===== config.mk =====
export PLATFORM = ihp-sg13g2
export DESIGN_NAME = reg_write_arbiter
export DESIGN_NICKNAME = d
export VERILOG_FILES = /design/src/rtl/reg_write_arbiter.sv
export SDC_FILE = /design/constraint.sdc
export NUM_CORES = 1
export LEC_CHECK = 0
export BUFFER_PORTS_ARGS = -buffer_cell sg13g2_buf_1
export CAP_MARGIN = 20
export CORE_ASPECT_RATIO = 0.8
export CORE_MARGIN = 30
export CORE_UTILIZATION = 38
export DETAILED_ROUTE_END_ITERATION = 6
export GPL_ROUTABILITY_DRIVEN = 0
export SLEW_MARGIN = 20
export SYNTH_ARGS = -nofsm -noshare
export SYNTH_HDL_FRONTEND = slang
export SYNTH_SLANG_ARGS = --single-unit

===== constraint.sdc =====
create_clock -name clk_in -period 3.1 [get_ports clk_in]
set_input_delay 0.62 -clock clk_in [delete_from_list [all_inputs] [get_ports clk_in]]
set_output_delay 0.62 -clock clk_in [all_outputs]
set_load 0.03 [all_outputs]

===== src/rtl/reg_write_arbiter.sv =====
// reg_write_arbiter: shares the sample_counter register-write port between
// buffered host writes (port A) and a req/grant sequencer (port B).
// Round-robin arbitration with a host-priority override when the FIFO is
// nearly full, and a programmable idle gap after each issued write.
module reg_write_arbiter #(
  parameter int FIFO_DEPTH = 4,
  parameter int GAP_CYCLES = 1,
  parameter int ADDR_W     = 4,
  parameter int DATA_W     = 16
) (
  input  logic                          clk_in,
  input  logic                          reset_in,
  input  logic [DATA_W-1:0]             a_data_in,
  input  logic [ADDR_W-1:0]             a_addr_in,
  input  logic                          a_valid_in,
  input  logic [DATA_W-1:0]             b_data_in,
  input  logic [ADDR_W-1:0]             b_addr_in,
  input  logic                          b_req_in,
  output logic                          b_grant_out,
  output logic [DATA_W-1:0]             data_out,
  output logic [ADDR_W-1:0]             addr_out,
  output logic                          data_valid_out,
  output logic [$clog2(FIFO_DEPTH):0]   fifo_level_out,
  output logic                          overflow_out,
  input  logic                          ovf_clr_in
);

  localparam int PTR_W = $clog2(FIFO_DEPTH);
  localparam int LVL_W = PTR_W + 1;
  localparam int GAP_W = (GAP_CYCLES > 1) ? $clog2(GAP_CYCLES + 1) : 1;
  localparam int ENT_W = ADDR_W + DATA_W;

  typedef enum logic [1:0] {IDLE, ISSUE, GAP} state_t;

  state_t             state;
  logic [GAP_W-1:0]   gap_cnt;
  logic               last_src_b;
  logic [ENT_W-1:0]   mem [FIFO_DEPTH];
  logic [PTR_W-1:0]   wr_ptr;
  logic [PTR_W-1:0]   rd_ptr;
  logic [ENT_W-1:0]   head;

  logic a_pend, b_pend, pick_ok, pick_a, pick_b, pop, push, drop;

  // Arbitration: decisions use the registered level. The grant cycle masks
  // b_req_in because the requester is still holding the request just served.
  // A decision may also be taken in the last gap cycle (or in ISSUE when
  // there is no gap) so the forced idle spacing is exactly GAP_CYCLES.
  always_comb begin
    head    = mem[rd_ptr];
    a_pend  = (fifo_level_out != '0);
    b_pend  = b_req_in && !b_grant_out;
    pick_ok = (state == IDLE) ||
              ((state == GAP) && (gap_cnt == GAP_W'(1))) ||
              ((state == ISSUE) && (GAP_CYCLES == 0));
    pick_a  = a_pend && (!b_pend || last_src_b ||
                         (fifo_level_out >= LVL_W'(FIFO_DEPTH - 1)));
    pick_b  = b_pend && !pick_a;
    pop     = pick_ok && pick_a;
    push    = a_valid_in && ((fifo_level_out < LVL_W'(FIFO_DEPTH)) || pop);
    drop    = a_valid_in && !push;
  end

  // FIFO storage; contents need no reset since level gates every read.
  always_ff @(posedge clk_in) begin
    if (push) mem[wr_ptr] <= {a_addr_in, a_data_in};
  end

  // FIFO pointers and occupancy.
  always_ff @(posedge clk_in) begin
    if (reset_in) begin
      wr_ptr         <= '0;
      rd_ptr         <= '0;
      fifo_level_out <= '0;
    end else begin
      if (push) wr_ptr <= wr_ptr + PTR_W'(1);
      if (pop)  rd_ptr <= rd_ptr + PTR_W'(1);
      case ({push, pop})
        2'b10:   fifo_level_out <= fifo_level_out + LVL_W'(1);
        2'b01:   fifo_level_out <= fifo_level_out - LVL_W'(1);
        default: fifo_level_out <= fifo_level_out;
      endcase
    end
  end

  // Sticky overflow flag; a new drop wins over a simultaneous clear.
  always_ff @(posedge clk_in) begin
    if (reset_in)        overflow_out <= 1'b0;
    else if (drop)       overflow_out <= 1'b1;
    else if (ovf_clr_in) overflow_out <= 1'b0;
  end

  // Issue FSM with registered write-port outputs.
  always_ff @(posedge clk_in) begin
    if (reset_in) begin
      state          <= IDLE;
      gap_cnt        <= '0;
      last_src_b     <= 1'b1;
      data_valid_out <= 1'b0;
      b_grant_out    <= 1'b0;
      data_out       <= '0;
      addr_out       <= '0;
    end else begin
      data_valid_out <= 1'b0;
      b_grant_out    <= 1'b0;
      case (state)
        IDLE: state <= IDLE;
        ISSUE: begin
          if (GAP_CYCLES > 0) begin
            state   <= GAP;
            gap_cnt <= GAP_W'(GAP_CYCLES);
          end else begin
            state <= IDLE;
          end
        end
        GAP: begin
          gap_cnt <= gap_cnt - GAP_W'(1);
          if (gap_cnt == GAP_W'(1)) state <= IDLE;
        end
        default: state <= IDLE;
      endcase
      if (pick_ok && (pick_a || pick_b)) begin
        state          <= ISSUE;
        data_valid_out <= 1'b1;
        b_grant_out    <= pick_b;
        last_src_b     <= pick_b;
        if (pick_a) {addr_out, data_out} <= head;
        else        {addr_out, data_out} <= {b_addr_in, b_data_in};
      end
    end
  end

endmodule


# Word level (Yosys, flattened, before mapping)
# Memories as Yosys holds them, arrays and structs flattened. A register that Yosys moved wholly into a read port is not among the register bits.
# Index checks and enable logic that the tools add are counted.
[word_totals] elab_cells=65 memories=1 out_inout_bits=26 inputBits=45 mem_bits_rw=80 ff_bits=34
[mem_list] memory="mem" depth=4 width=20 rd=1 rd_ports_with_merged_regs=1 wr=1 line="38" source="logic [ENT_W-1:0] mem [FIFO_DEPTH];"
[op_classes] magnitude_cmp=2 n_mux=14 n_reduce_logical=24 bitwise_logic=1 add_sub_neg=5 n_eq_ne=6
[ops] cell="16-bit two-way mux" n=1
[ops] cell="1-bit logical AND" n=8
[ops] cell="1-bit two-way mux" n=6
[ops] cell="2-bit two-way mux" n=3
[ops] cell="3-bit one-hot mux with 2 select lines" n=1
[ops] cell="2-bit nonzero test" n=3
[ops] cell="1-bit logical OR" n=5
[ops] cell="2-bit by 1-bit adder with 2-bit output (second input constant)" n=2
[ops] cell="2-bit by 1-bit == test with 1-bit output (second input constant)" n=2
[ops] cell="2-bit == test (second input constant)" n=2
[ops] cell="1-bit logical NOT" n=4
[ops] cell="4-bit two-way mux" n=1
[ops] cell="2-bit one-hot mux with 2 select lines" n=1
[ops] cell="2-bit OR reduction" n=2
[ops] cell="3-bit by 1-bit adder with 3-bit output (second input constant)" n=1
[ops] cell="3-bit by 2-bit greater-or-equal comparator with 1-bit output (second input constant)" n=1
[ops] cell="3-bit less-than comparator (second input constant)" n=1
[ops] cell="3-bit by 2-bit != test with 1-bit output (second input constant)" n=1
[ops] cell="3-bit nonzero test" n=1
[ops] cell="3-bit by 1-bit subtractor with 3-bit output (second input constant)" n=1
[ops] cell="2-bit logical NOT" n=1
[ops] cell="2-bit != test (second input constant)" n=1
[ops] cell="1-bit one-hot mux with 2 select lines" n=1
[ops] cell="1-bit inverter" n=1
[ops] cell="1-bit subtractor (second input constant)" n=1

# Longest topological paths before layout
# Gate-level depths: netlist (run 1).
[depth] ltp_word=12 mapped_depth=7 depth_no_buf=4

# Least setup slack after synthesis (run 1)
# OpenSTA, ideal clock, no wires.
[synth_path] path_type="input -> register" from="input b_req_in" to="register addr_out[1]" t_arrival_ns=1.281 path_slack_ns=1.693 setup_ns=0.126 t_required_ns=2.974 cell_stages=7 n_path_buf=3 cell_sequence="nand2b_1 -> buf_1 -> or4_1 -> buf_1 -> buf_1 -> nand4_1 -> nand3_1"
[synth_via] elab_chain_len=9 word_cells_on_any_way=10 cone_classes="mux: 1; reduce/logical: 9"
[synth_lines] item="from (decl)" line="18" source="input logic b_req_in,"
[synth_lines] item="1-bit logical AND *" line="52" source="b_pend = b_req_in && !b_grant_out;"
[synth_lines] item="1-bit logical NOT" line="56" source="pick_a = a_pend && (!b_pend || last_src_b ||"
[synth_lines] item="1-bit logical OR (2 in series)" line="56"
[synth_lines] item="1-bit logical AND" line="56"
[synth_lines] item="1-bit logical NOT" line="58" source="pick_b = b_pend && !pick_a;"
[synth_lines] item="1-bit logical AND" line="58"
[synth_lines] item="1-bit logical OR" line="122" source="if (pick_ok && (pick_a || pick_b)) begin"
[synth_lines] item="1-bit logical AND" line="122"
[synth_lines] item="to (signal assigned)" line="128" source="else {addr_out, data_out} <= {b_addr_in, b_data_in};"
[synth_lines] item="to (decl)" line="21" source="output logic [ADDR_W-1:0] addr_out,"
# Mark *: on every way between the ends. The rest lies on a longest branch, timed or not.
# A chain may end at the register's enable or synchronous reset.

# Worst setup path in the final report (run 1)
[layout_path] from="register state[1]" to="memory mem[0][3] in the netlist's numbering"
[layout_via] elab_chain_len=8 word_cells_on_any_way=9 cone_classes="eq/ne: 1; mux: 2; reduce/logical: 6"
[layout_lines] item="from (decl)" line="35" source="state_t state;"
[layout_lines] item="from (signal assigned)" line="96" source="state <= IDLE;"
[layout_lines] item="from (signal assigned)" line="107" source="IDLE: state <= IDLE;"
[layout_lines] item="from (signal assigned)" line="110" source="state <= GAP;"
[layout_lines] item="2-bit == test" line="54" source="((state == GAP) && (gap_cnt == GAP_W'(1))) ||"
[layout_lines] item="1-bit logical AND" line="54"
[layout_lines] item="1-bit logical OR *" line="53" source="pick_ok = (state == IDLE) ||"
[layout_lines] item="1-bit logical AND *" line="59" source="pop = pick_ok && pick_a;"
[layout_lines] item="1-bit logical OR *" line="60" source="push = a_valid_in && ((fifo_level_out < LVL_W'(FIFO_DEPTH)) || pop);"
[layout_lines] item="1-bit logical AND *" line="60"
[layout_lines] item="1-bit two-way mux *" line="66" source="if (push) mem[wr_ptr] <= {a_addr_in, a_data_in};"
[layout_lines] item="1-bit two-way mux (implied by the code) *" line="66"
[layout_lines] item="to (decl)" line="38"
# Marks and branches as above.

==> results of run 1 <==
==> final timing paths <==
kind / end / start / slack, ps
setup / recovery: mem[0][3]$_DFFE_PP_ / state[1]$_SDFFE_PP0P_ / 1310
hold / removal: overflow_out$_SDFFE_PP0P_ / overflow_out$_SDFFE_PP0P_ / 300
setup reg to reg: mem[0][3]$_DFFE_PP_ / state[1]$_SDFFE_PP0P_ / 1310
hold reg to reg: overflow_out$_SDFFE_PP0P_ / overflow_out$_SDFFE_PP0P_ / 300
==> flip-flops by register name, summed over array words and instances (netlist names), named ones only <==
signal	flops
mem	80
data_out	16
addr_out	4
fifo_level_out	3
rd_ptr	2
state	2
wr_ptr	2
b_grant_out	1
data_valid_out	1
gap_cnt	1
last_src_b	1
overflow_out	1
==> synthesized netlist by cell type (2+ instances only) <==
cell | count | area [sq um]
dfrbpq_1 | 116 | 5683
mux2_1 | 83 | 1506
nand4_1 | 45 | 489.9
buf_1 | 28 | 203.2
nor2b_1 | 26 | 235.9
nand2b_1 | 25 | 226.8
nand3_1 | 25 | 226.8
mux4_1 | 20 | 762.0
nor2_1 | 12 | 87.09
inv_1 | 10 | 54.43
a21oi_1 | 9 | 81.65
buf_4 | 9 | 130.6
o21ai_1 | 9 | 81.65
buf_2 | 7 | 63.50
a221oi_1 | 6 | 87.09
nand2_1 | 5 | 36.29
nor3_1 | 5 | 45.36
a21o_1 | 3 | 38.10
and2_1 | 3 | 27.22
and4_1 | 2 | 29.03
nand3b_1 | 2 | 25.40
nor4_1 | 2 | 21.77
or2_1 | 2 | 18.14
==> power groups by stage <==
stage / registers [mW] / clock network, mW / logic (mW)
after floorplan: 2.66 / 0 / 0.512
after global placement: 2.65 / 0 / 0.706
after detailed placement: 2.67 / 0 / 0.716
after CTS: 2.65 / 2.16 / 0.720
after global routing: 2.68 / 2.25 / 0.779
final: 2.65 / 2.14 / 0.715
==> cells by family (layout without fill, tap and decap cells) <==
group	count (synthesis)	after routing
AO/OA/AOI/OAI	27	27
buffers and inverters	54	189
flip-flops	116	116
multiplexers	103	103
other	1	116
AND/OR/NAND/NOR	157	157
==> worst min-delay path, delay by kind of cell, from the launching register on <==
family	cells	cell delay, ps
and+or+nand+nor	1	40
DFF	1	170
AOI/OAI and AO/OA	1	50
==> final cells by class <==
type                       count  area, sq um  area share
clock buffer                  49         1504      0.1151
clock inverter                12        65.32    0.004997
inverter                      10        54.43    0.004164
multi-input combinational    287         4066      0.3110
sequential                   116         5683      0.4347
tie                          116        841.9     0.06440
timing repair buffer         118        858.2     0.06565
==> per-layer routing <==
metal | vias to the layer above | GRT usage
Metal5 | - | 0
Metal4 | 2 | 0
Metal3 | 94 | 0.09053
Metal2 | 1891 | 0.1345
Metal1 | 2179 | -
==> run_results.csv, run 1 <==
group,metric,value,unit
timing,period_needed,1793,ps
route,wirelength_metal2,10750,um
route,drt_pre_antenna_iters,7,
cts,cts_root_buf,"buf_8",
setup_path,cp_max_fo,8,
setup_path,arrival,2040,ps
die,die_x,243.2,um
die,die_h,206.6,um
cts,cts_buffers,49,
grt,grt_usage,0.05514,
grt,grt.overflow.total,0,
route,wl_metal4,425,um
route,dr.first_iter.drc_count,222,
timing,setup_ws,1307,ps
yosys,synth-seq-cells,116,
finish,diodes,0,
timing,hold_viol,0,
route,top_layer,"Metal5",
grt,grt_pass1_wl,30990,um
cts,cts_resized,0,
place,placed_area,0.01150,sq mm
die,rows,38,
route,vias_per_cell,5.884,
die,io_pins,71,
setup_path,cp_top_family,"simple AND/OR/NAND/NOR gates",
status,failed_checks,"fanout limit",
yosys,syn_area,0.01021,sq mm
yosys,synth_comb_area_leader,"multiplexers",
setup_path,startpoint_type,"flip-flop",
cts,cts.sinks,116,
route,avgRoutedWirePerCell,28.87,um
die,fp.coreArea,0.02627,sq mm
power_and_ir_drop,comb_power_share,0.130,
power_and_ir_drop,switching_power,1.070,mW
finish,post-route-cell-area,0.01307,sq mm
power_and_ir_drop,seqPwrFrac,0.481,
setup_path,endpoint_kind,"flip-flop",
place,place_inst,647,
yosys,ys_seq_area_frac,0.5567,
cts,ctsHoldBuffers,0,
finish,final_common_cell,"buf_1",
yosys,synth-simple-area-share,0.1479,
timing,drv_slew,0,
grt,grt_max_degree,17,
setup_path,cp_slowest_cell,"nand4_1",
status,outcome,"finished with violations",
route,routed_wl,20440,um
timing,clock_skew,10.01,ps
cts,cts_setup_buffers,0,
die,taps,0,
setup_path,required,3350,ps
power_and_ir_drop,clock_power_share,0.389,
finish,drive_gt1_frac,0.07062,
timing,slew_headroom,0.8184,
route,ant_nets,0,
setup_path,rr_worst_depth,6,
finish,nNetsFinal,743,
timing,fmax,557.8,MHz
hold_path,hold_class,"flip-flop to flip-flop",
finish,fillers,1422,
finish,final_cell_mix,"117 x buf_1, 116 x dfrbpq_1, 116 x tiehi, 83 x mux2_1, 45 x nand4_1",
timing,drv_fanout,1,
cts,clk_latency,370,ps
yosys,syn_inst,458,
finish,final_cells,708,
route,vias,4166,
yosys,synth_compound_area_frac,0.02826,
yosys,ys_types,27,
timing,whs,301.3,ps
finish,post-route-util,0.4977,
flow_run,max-cap-violations,0,
hold_path,min_path_cells,2,
setup_path,critPathMostFrequentCell,"buf_1",
power_and_ir_drop,switching_share,0.1943,
setup_path,slowest_delay,370,ps
power_and_ir_drop,ir_worst_vdd,3.809,mV
yosys,ys.flop_type,"dfrbpq_1",
timing,worst_pin_slew,455.3,ps
route,dr_wl_metal3,9264,um
route,drc,0,
yosys,synthMuxAreaShare,0.2222,
power_and_ir_drop,finalPower,5.504,mW
cts,htreeDepth,5,
power_and_ir_drop,intPower,4.434,mW
grt,antenna_found_initial,0,
cts,clock_path_buffers,3,
timing,setup_violations,0,
die,die-area,0.05025,sq mm
cts,clk_pin_slew_worst_paths,20,ps
setup_path,crit_buf_inv,2,
timing,tns,0,ps
place,io_buffers,70,
timing,fin_crit_sh,0.5783,
setup_path,worst-path-stages,6,
setup_path,path_cells,"nor2b_1 > o21ai_1 > nand4_1 > buf_1 > buf_1 > mux2_1",
setup_path,crit_type,"flip-flop to flip-flop",
die,start_util,0.3886,
place,place_worst_setup_slack,1227,ps
finish,area_growth,28.07,%
yosys,yosys.area_share.xor_xnor,0,
yosys,syn-mean-instance-area,22.29,sq um
grt,grt_pass1_vias,4377,
yosys,synth_warnings,1,
timing,rsz0062_at_grt,"no",
power_and_ir_drop,leakage,923.4,nW
power_and_ir_drop,power.density,421.0,mW/mm^2
cts,tritoncts,"built",
place,dp.final_hpwl,15820,um
Power figures use the tool's default switching activity.
==> run 2: changes to the inputs <==
--- a/config.mk
+++ b/config.mk
@@ -5,6 +5,7 @@
 export SDC_FILE = /design/constraint.sdc
 export NUM_CORES = 1
 export LEC_CHECK = 0
+export ABC_AREA = 1
 export BUFFER_PORTS_ARGS = -buffer_cell sg13g2_buf_1
 export CAP_MARGIN = 20
 export CORE_ASPECT_RATIO = 0.8
==> constraint.sdc (replaced) <==
create_clock -name clk_in -period 1.5 [get_ports clk_in]
set_input_delay 0.3 -clock clk_in [delete_from_list [all_inputs] [get_ports clk_in]]
set_output_delay 0.3 -clock clk_in [all_outputs]
set_load 0.03 [all_outputs]
==> run_results.csv, run 2 <==
group,metric,value,unit
status,outcome,"finished with violations",
status,failed_checks,"fanout limit",
power_and_ir_drop,comb_power_share,0.207,
route,routed_wl,19420,um
timing,worst_pin_slew,244.4,ps
power_and_ir_drop,switching_share,0.2494,
power_and_ir_drop,finalPower,13.47,mW
setup_path,required,1720,ps
grt,grt_pass1_vias,4730,
die,io_pins,71,
timing,tns,0,ps
cts,cts_resized,0,
route,wirelength_metal2,9968,um
power_and_ir_drop,ir_worst_vdd,51.33,mV
cts,htreeDepth,5,
die,fp.coreArea,0.02613,sq mm
cts,tritoncts,"built",
cts,cts_setup_buffers,0,
route,ant_nets,0,
yosys,syn_inst,613,
cts,ctsHoldBuffers,0,
timing,period_needed,1314,ps
timing,rsz0062_at_grt,"no",
grt,grt.overflow.total,0,
timing,fin_crit_sh,0.8761,
route,drc,0,
finish,largest_reg_flops,80,
place,placed_area,0.01140,sq mm
route,top_layer,"Metal4",
flow_run,max-cap-violations,0,
yosys,synthTopCellsByArea,"dfrbpq_1 56%, nand2_1 7.9%, o21ai_1 7.6%",
finish,final_cell_mix,"116 x dfrbpq_1, 116 x tiehi, 110 x nand2_1, 107 x buf_1, 85 x o21ai_1",
die,die_x,242.6,um
power_and_ir_drop,seqPwrFrac,0.464,
setup_path,startpoint_type,"flip-flop",
yosys,yosysMostFrequentCell,"dfrbpq_1",
yosys,ys_types,23,
hold_path,min_path_cells,3,
power_and_ir_drop,intPower,10.11,mW
hold_path,hold_class,"input port to flip-flop",
setup_path,crit_type,"flip-flop to flip-flop",
cts,clock_path_buffers,3,
yosys,synthTopCellsByCount,"116 x dfrbpq_1, 110 x nand2_1, 85 x o21ai_1, 65 x a21oi_1, 50 x inv_1",
timing,clock_skew,5.083,ps
setup_path,rr_worst_depth,9,
grt,grt_pass1_wl,30150,um
finish,nNetsFinal,909,
setup_path,cp_max_fo,8,
yosys,syn-mean-instance-area,16.53,sq um
power_and_ir_drop,switching_power,3.359,mW
die,die-area,0.04999,sq mm
yosys,synth_top_area_frac,0.5607,
grt,grt_usage,0.05276,
cts,cts.sinks,116,
route,dr.first_iter.drc_count,147,
timing,drv_slew,0,
route,vias,4390,
route,vias_per_cell,5.023,
timing,slew_headroom,0.9025,
route,avgRoutedWirePerCell,22.22,um
power_and_ir_drop,leakage,896.5,nW
finish,area_growth,27.98,%
finish,post-route-util,0.4964,
grt,grt_max_degree,17,
yosys,syn_area,0.01014,sq mm
cts,clk_latency,360,ps
yosys,ys_seq_area_frac,0.5607,
route,dr_wl_metal3,9409,um
route,drt_pre_antenna_iters,4,
die,rows,38,
timing,setup_violations,0,
finish,post-route-cell-area,0.01297,sq mm
yosys,ys.flop_type,"dfrbpq_1",
die,taps,0,
setup_path,endpoint_kind,"flip-flop",
finish,regMostFlops,"mem",
timing,fmax,760.9,MHz
timing,hold_viol,0,
route,wl_metal4,42,um
die,start_util,0.3879,
setup_path,arrival,1540,ps
cts,clk_pin_slew_worst_paths,20,ps
yosys,synth-seq-cells,116,
power_and_ir_drop,power.density,1038,mW/mm^2
cts,cts_root_buf,"buf_8",
power_and_ir_drop,clock_power_share,0.328,
place,dp.final_hpwl,14820,um
die,die_h,206.1,um
yosys,yosys.area.top_type,"dfrbpq_1",
timing,whs,131.9,ps
finish,drive_gt1_frac,0.1190,
grt,antenna_found_initial,0,
cts,cts_buffers,49,
finish,diodes,0,
yosys,synth_warnings,1,
timing,drv_fanout,1,
place,io_buffers,70,
finish,top_regs,"mem: 80 flops, data_out: 16 flops, addr_out: 4 flops",
[run 2: changes by cell type in the layout (fill, tap and decap cells not counted), moves of 40 or more]
cell	change
nand2_1	+105
nand4_1	-45
o21ai_1	+76
a21oi_1	+56
mux2_1	-83
inv_1	+40
[run 2: area by class of cell]
type	count	area (sq um)
tie cells	116	841.9
multi-input cells	398	3525
clock buffers	49	1504
fillers	1540	13160
clock inverters	12	65.32
inverters	57	330.2
repair buffers	126	1022
flip-flops and latches	116	5683
[run 2: routing by layer]
metal / vias up / GRT usage
Metal3: 20 / 0.09546
Metal5: - / 0
Metal1: 2493 / -
Metal4: 0 / 0
Metal2: 1877 / 0.1175
[run 2: cells by family after synthesis]
group | Yosys count | share of synthesized area
AOI/OAI and AO/OA | 190 | 0.1843
xor gates and xnor gates | 1 | 0.001432
buffers and inverters | 98 | 0.09077
DFF | 116 | 0.5607
other | 1 | 0.0007161
and+or+nand+nor | 207 | 0.1620
[run 2: final timing paths]
kind	startpoint	end	slack [ps]
hold / removal	b_req_in	b_grant_out$_SDFF_PP0_	130
setup / recovery	state[1]$_SDFFE_PP0P_	data_out[14]$_SDFFE_PP0P_	190
hold reg to reg	mem[1][6]$_DFFE_PP_	mem[1][6]$_DFFE_PP_	280
setup reg to reg	state[1]$_SDFFE_PP0P_	data_out[14]$_SDFFE_PP0P_	190
[run 2: stage by stage]
step                cells  setup slack [ps]
detailed placement    813             111.2
global placement      813             164.6
global route          874             37.77
CTS                   874             174.0
floorplan             728             341.7
finish                874             185.8
[run 2: power by group through the flow]
stage,logic (mW),registers [mW],clock network [mW]
after detailed placement,2.79,6.29,0
after CTS,2.82,6.27,4.46
after global placement,2.74,6.27,0
final,2.79,6.25,4.42
after global routing,3.17,6.36,4.63
after floorplan,2.04,6.32,0
[run 2: critical path: stages, from the launching register on]
cell	delay, ps
dfrbpq_1	190
inv_4	30
o21ai_1	210
inv_2	80
nand2_2	90
inv_4	40
nor2_2	80
nand2_2	140
buf_1	190
o21ai_1	120
==> run 3: changes to the inputs <==
--- a/config.mk
+++ b/config.mk
@@ -13,6 +13,7 @@
 export CORE_UTILIZATION = 38
 export DETAILED_ROUTE_END_ITERATION = 6
 export GPL_ROUTABILITY_DRIVEN = 0
+export SETUP_SLACK_MARGIN = 0.4
 export SLEW_MARGIN = 20
 export SYNTH_ARGS = -nofsm -noshare
 export SYNTH_HDL_FRONTEND = slang
==> constraint.sdc (replaced) <==
create_clock -name clk_in -period 1.3 [get_ports clk_in]
set_input_delay 0.26 -clock clk_in [delete_from_list [all_inputs] [get_ports clk_in]]
set_output_delay 0.26 -clock clk_in [all_outputs]
set_load 0.03 [all_outputs]
==> run_results.csv, run 3 (same netlist as run 2, synthesis figures left out) <==
group,metric,value,unit
finish,final_cell_mix,"116 x tiehi, 101 x buf_1, 95 x buf_8, 89 x dfrbpq_1, 85 x o21ai_1",
route,routed_wl,21510,um
cts,cts_root_buf,"buf_8",
finish,post-route-cell-area,0.01543,sq mm
grt,grt_max_degree,17,
finish,final_common_cell,"tiehi",
power_and_ir_drop,leakage,819.7,nW
grt,grt_pass1_wl,32470,um
setup_path,startpoint_type,"flip-flop",
die,io_pins,71,
route,dr.first_iter.drc_count,189,
cts,cts_buffers,49,
finish,fillers,1329,
setup_path,slowest_delay,220,ps
timing,fin_crit_sh,0.9292,
timing,rsz0062_at_grt,"yes",
timing,setup_violations,0,
route,ant_nets,0,
grt,grtUsagemetal3,0.09272,
timing,clock_skew,7.252,ps
finish,multiInputGateArea,0.003890,sq mm
hold_path,hold_start,"ovf_clr_in",
hold_path,holdPathEnd,"overflow_out$_SDFFE_PP0P_",
cts,ctsHoldBuffers,0,
finish,regArea,0.005732,sq mm
setup_path,path_cells,"inv_4 > o21ai_1 > a21oi_2 > nand3_1 > buf_8 > buf_8 > buf_8 > o21ai_1",
timing,period_needed,1208,ps
timing,drv_slew,0,
cts,clk_latency,360,ps
die,taps,0,
place,dp.final_hpwl,14720,um
grt,grt_busiest_layer,"Metal2",
setup_path,cp_max_fo,6,
place,io_buffers,70,
route,vias_per_cell,5.080,
setup_path,cp_top_family,"compound AO/OA/AOI/OAI gates",
timing,drv_fanout,1,
route,drt_pre_antenna_iters,4,
cts,tritoncts,"built",
timing,fmax,827.9,MHz
grt,grt.overflow.total,0,
die,fp.coreArea,0.02613,sq mm
die,die-area,0.04999,sq mm
finish,drive_gt1_frac,0.3253,
status,outcome,"finished with violations",
setup_path,r2r-end,"mem[2][11]$_DFFE_PP_",
route,avgRoutedWirePerCell,22.64,um
setup_path,r2r_slack,90,ps
route,vias,4826,
timing,hold_viol,0,
setup_path,cp_slowest_cell,"nand3_1",
finish,regMostFlops,"mem",
setup_path,arrival,1430,ps
grt,grtUsagemetal4,0,
setup_path,critPathMostFrequentCell,"buf_8",
die,start_util,0.3879,
finish,top_regs,"mem: 80 flops, data_out: 16 flops, addr_out: 4 flops",
finish,diodes,0,
grt,antenna_found_initial,0,
place,place_inst,825,
power_and_ir_drop,ir_worst_vdd,31.14,mV
cts,cts.sinks,116,
timing,setup_ws,92.06,ps
timing,tns,0,ps
grt,grt_usage,0.05619,
power_and_ir_drop,finalPower,17.24,mW
grt,grt_pass1_vias,5051,
place,placed_area,0.01192,sq mm
timing,worst_pin_slew,196.2,ps
hold_path,hold_class,"input port to flip-flop",
die,die_h,206.1,um
setup_path,rr_worst_depth,8,
status,failed_checks,"fanout limit",
grt,metal2_usage,0.1365,
die,rows,38,
power_and_ir_drop,power.density,1117,mW/mm^2
die,die_x,242.6,um
route,drc,0,
setup_path,crit_type,"flip-flop to flip-flop",
place,place_worst_setup_slack,77.36,ps
cts,clk_pin_slew_worst_paths,20,ps
timing,slew_headroom,0.9218,
flow_run,max-cap-violations,0,
finish,nNetsFinal,985,
finish,largest_reg_flops,80,
finish,final_cells,950,
setup_path,required,1520,ps
hold_path,min_path_cells,3,
setup_path,crit_buf_inv,4,
setup_path,regToRegStartpoint,"state[1]$_SDFFE_PP0P_",
setup_path,endpoint_kind,"flip-flop",
cts,htreeDepth,5,
cts,clock_path_buffers,3,
finish,area_growth,52.27,%
run 3: changes by cell type in the layout (fill, tap and decap cells not counted), moves of 14 or more:
cell      before  now
nand2_2        5   68
dfrbpq_2       0   27
buf_8         38   95
nor2_2         4   29
buf_16        16   30
dfrbpq_1     116   89
nor2_1        29    4
nand2_1      110   47
run 3: where the power goes:
part,internal [mW],switching (mW)
Combinational,2.45,2.27
Clock,3.67,1.44
Sequential,6.80,0.620
Total,12.9,4.33
run 3: worst max path at each step:
| stage | cells after the start | slack [ps] | endpoint | startpoint |
|---|---|---|---|---|
| finish | 8 | 90 | mem[2][11]$_DFFE_PP_ | state[1]$_SDFFE_PP0P_ |
| global route | 8 | -10 | mem[2][11]$_DFFE_PP_ | state[1]$_SDFFE_PP0P_ |
| CTS | 10 | 190 | mem[1][5]$_DFFE_PP_ | state[1]$_SDFFE_PP0P_ |
| detailed placement | 10 | 80 | data_out[14]$_SDFFE_PP0P_ | b_req_in |
| global placement | 11 | 90 | addr_out[0]$_SDFFE_PP0P_ | b_req_in |
| floorplan | 12 | 220 | addr_out[0]$_SDFFE_PP0P_ | fifo_level_out[0]$_SDFFE_PP0P_ |
run 3: layout make-up:
type	count	share of cell area
Sequential cell	116	0.3714
Clock inverter	12	0.004232
Tie cell	116	0.05455
Inverter	57	0.02151
Timing Repair Buffer	202	0.1988
Multi-Input combinational cell	398	0.2521
Clock buffer	49	0.09746
run 3: metal layers:
layer | vias to the layer above | wire length, um
Metal5 | - | 0
Metal4 | 0 | 200
Metal3 | 48 | 9373
Metal2 | 2114 | 11930
Metal1 | 2664 | -
run 3: metrics by stage:
| stage | hold slack [ps] | util |
|---|---|---|
| 2_1_floorplan | 267.4 | - |
| 3_3_place_gp | 277.6 | 0.4563 |
| 3_5_place_dp | 280.9 | 0.4563 |
| 4_1_cts | 74.77 | 0.5683 |
| 5_1_grt | 86.16 | 0.5906 |
| 6_report | 101.5 | 0.5906 |
run 3: worst register-to-register path, stage delays in order (launching register included):
cell	delay (ps)
dfrbpq_2	180
inv_4	20
o21ai_1	110
a21oi_2	140
nand3_1	220
buf_8	150
buf_8	80
buf_8	70
o21ai_1	100
run 3: what timing repair did:
item	in CTS	in global routing
endpoints found under the setup margin	136	139
pin swaps	8	12
resized for setup	175	37
setup buffers	40	24
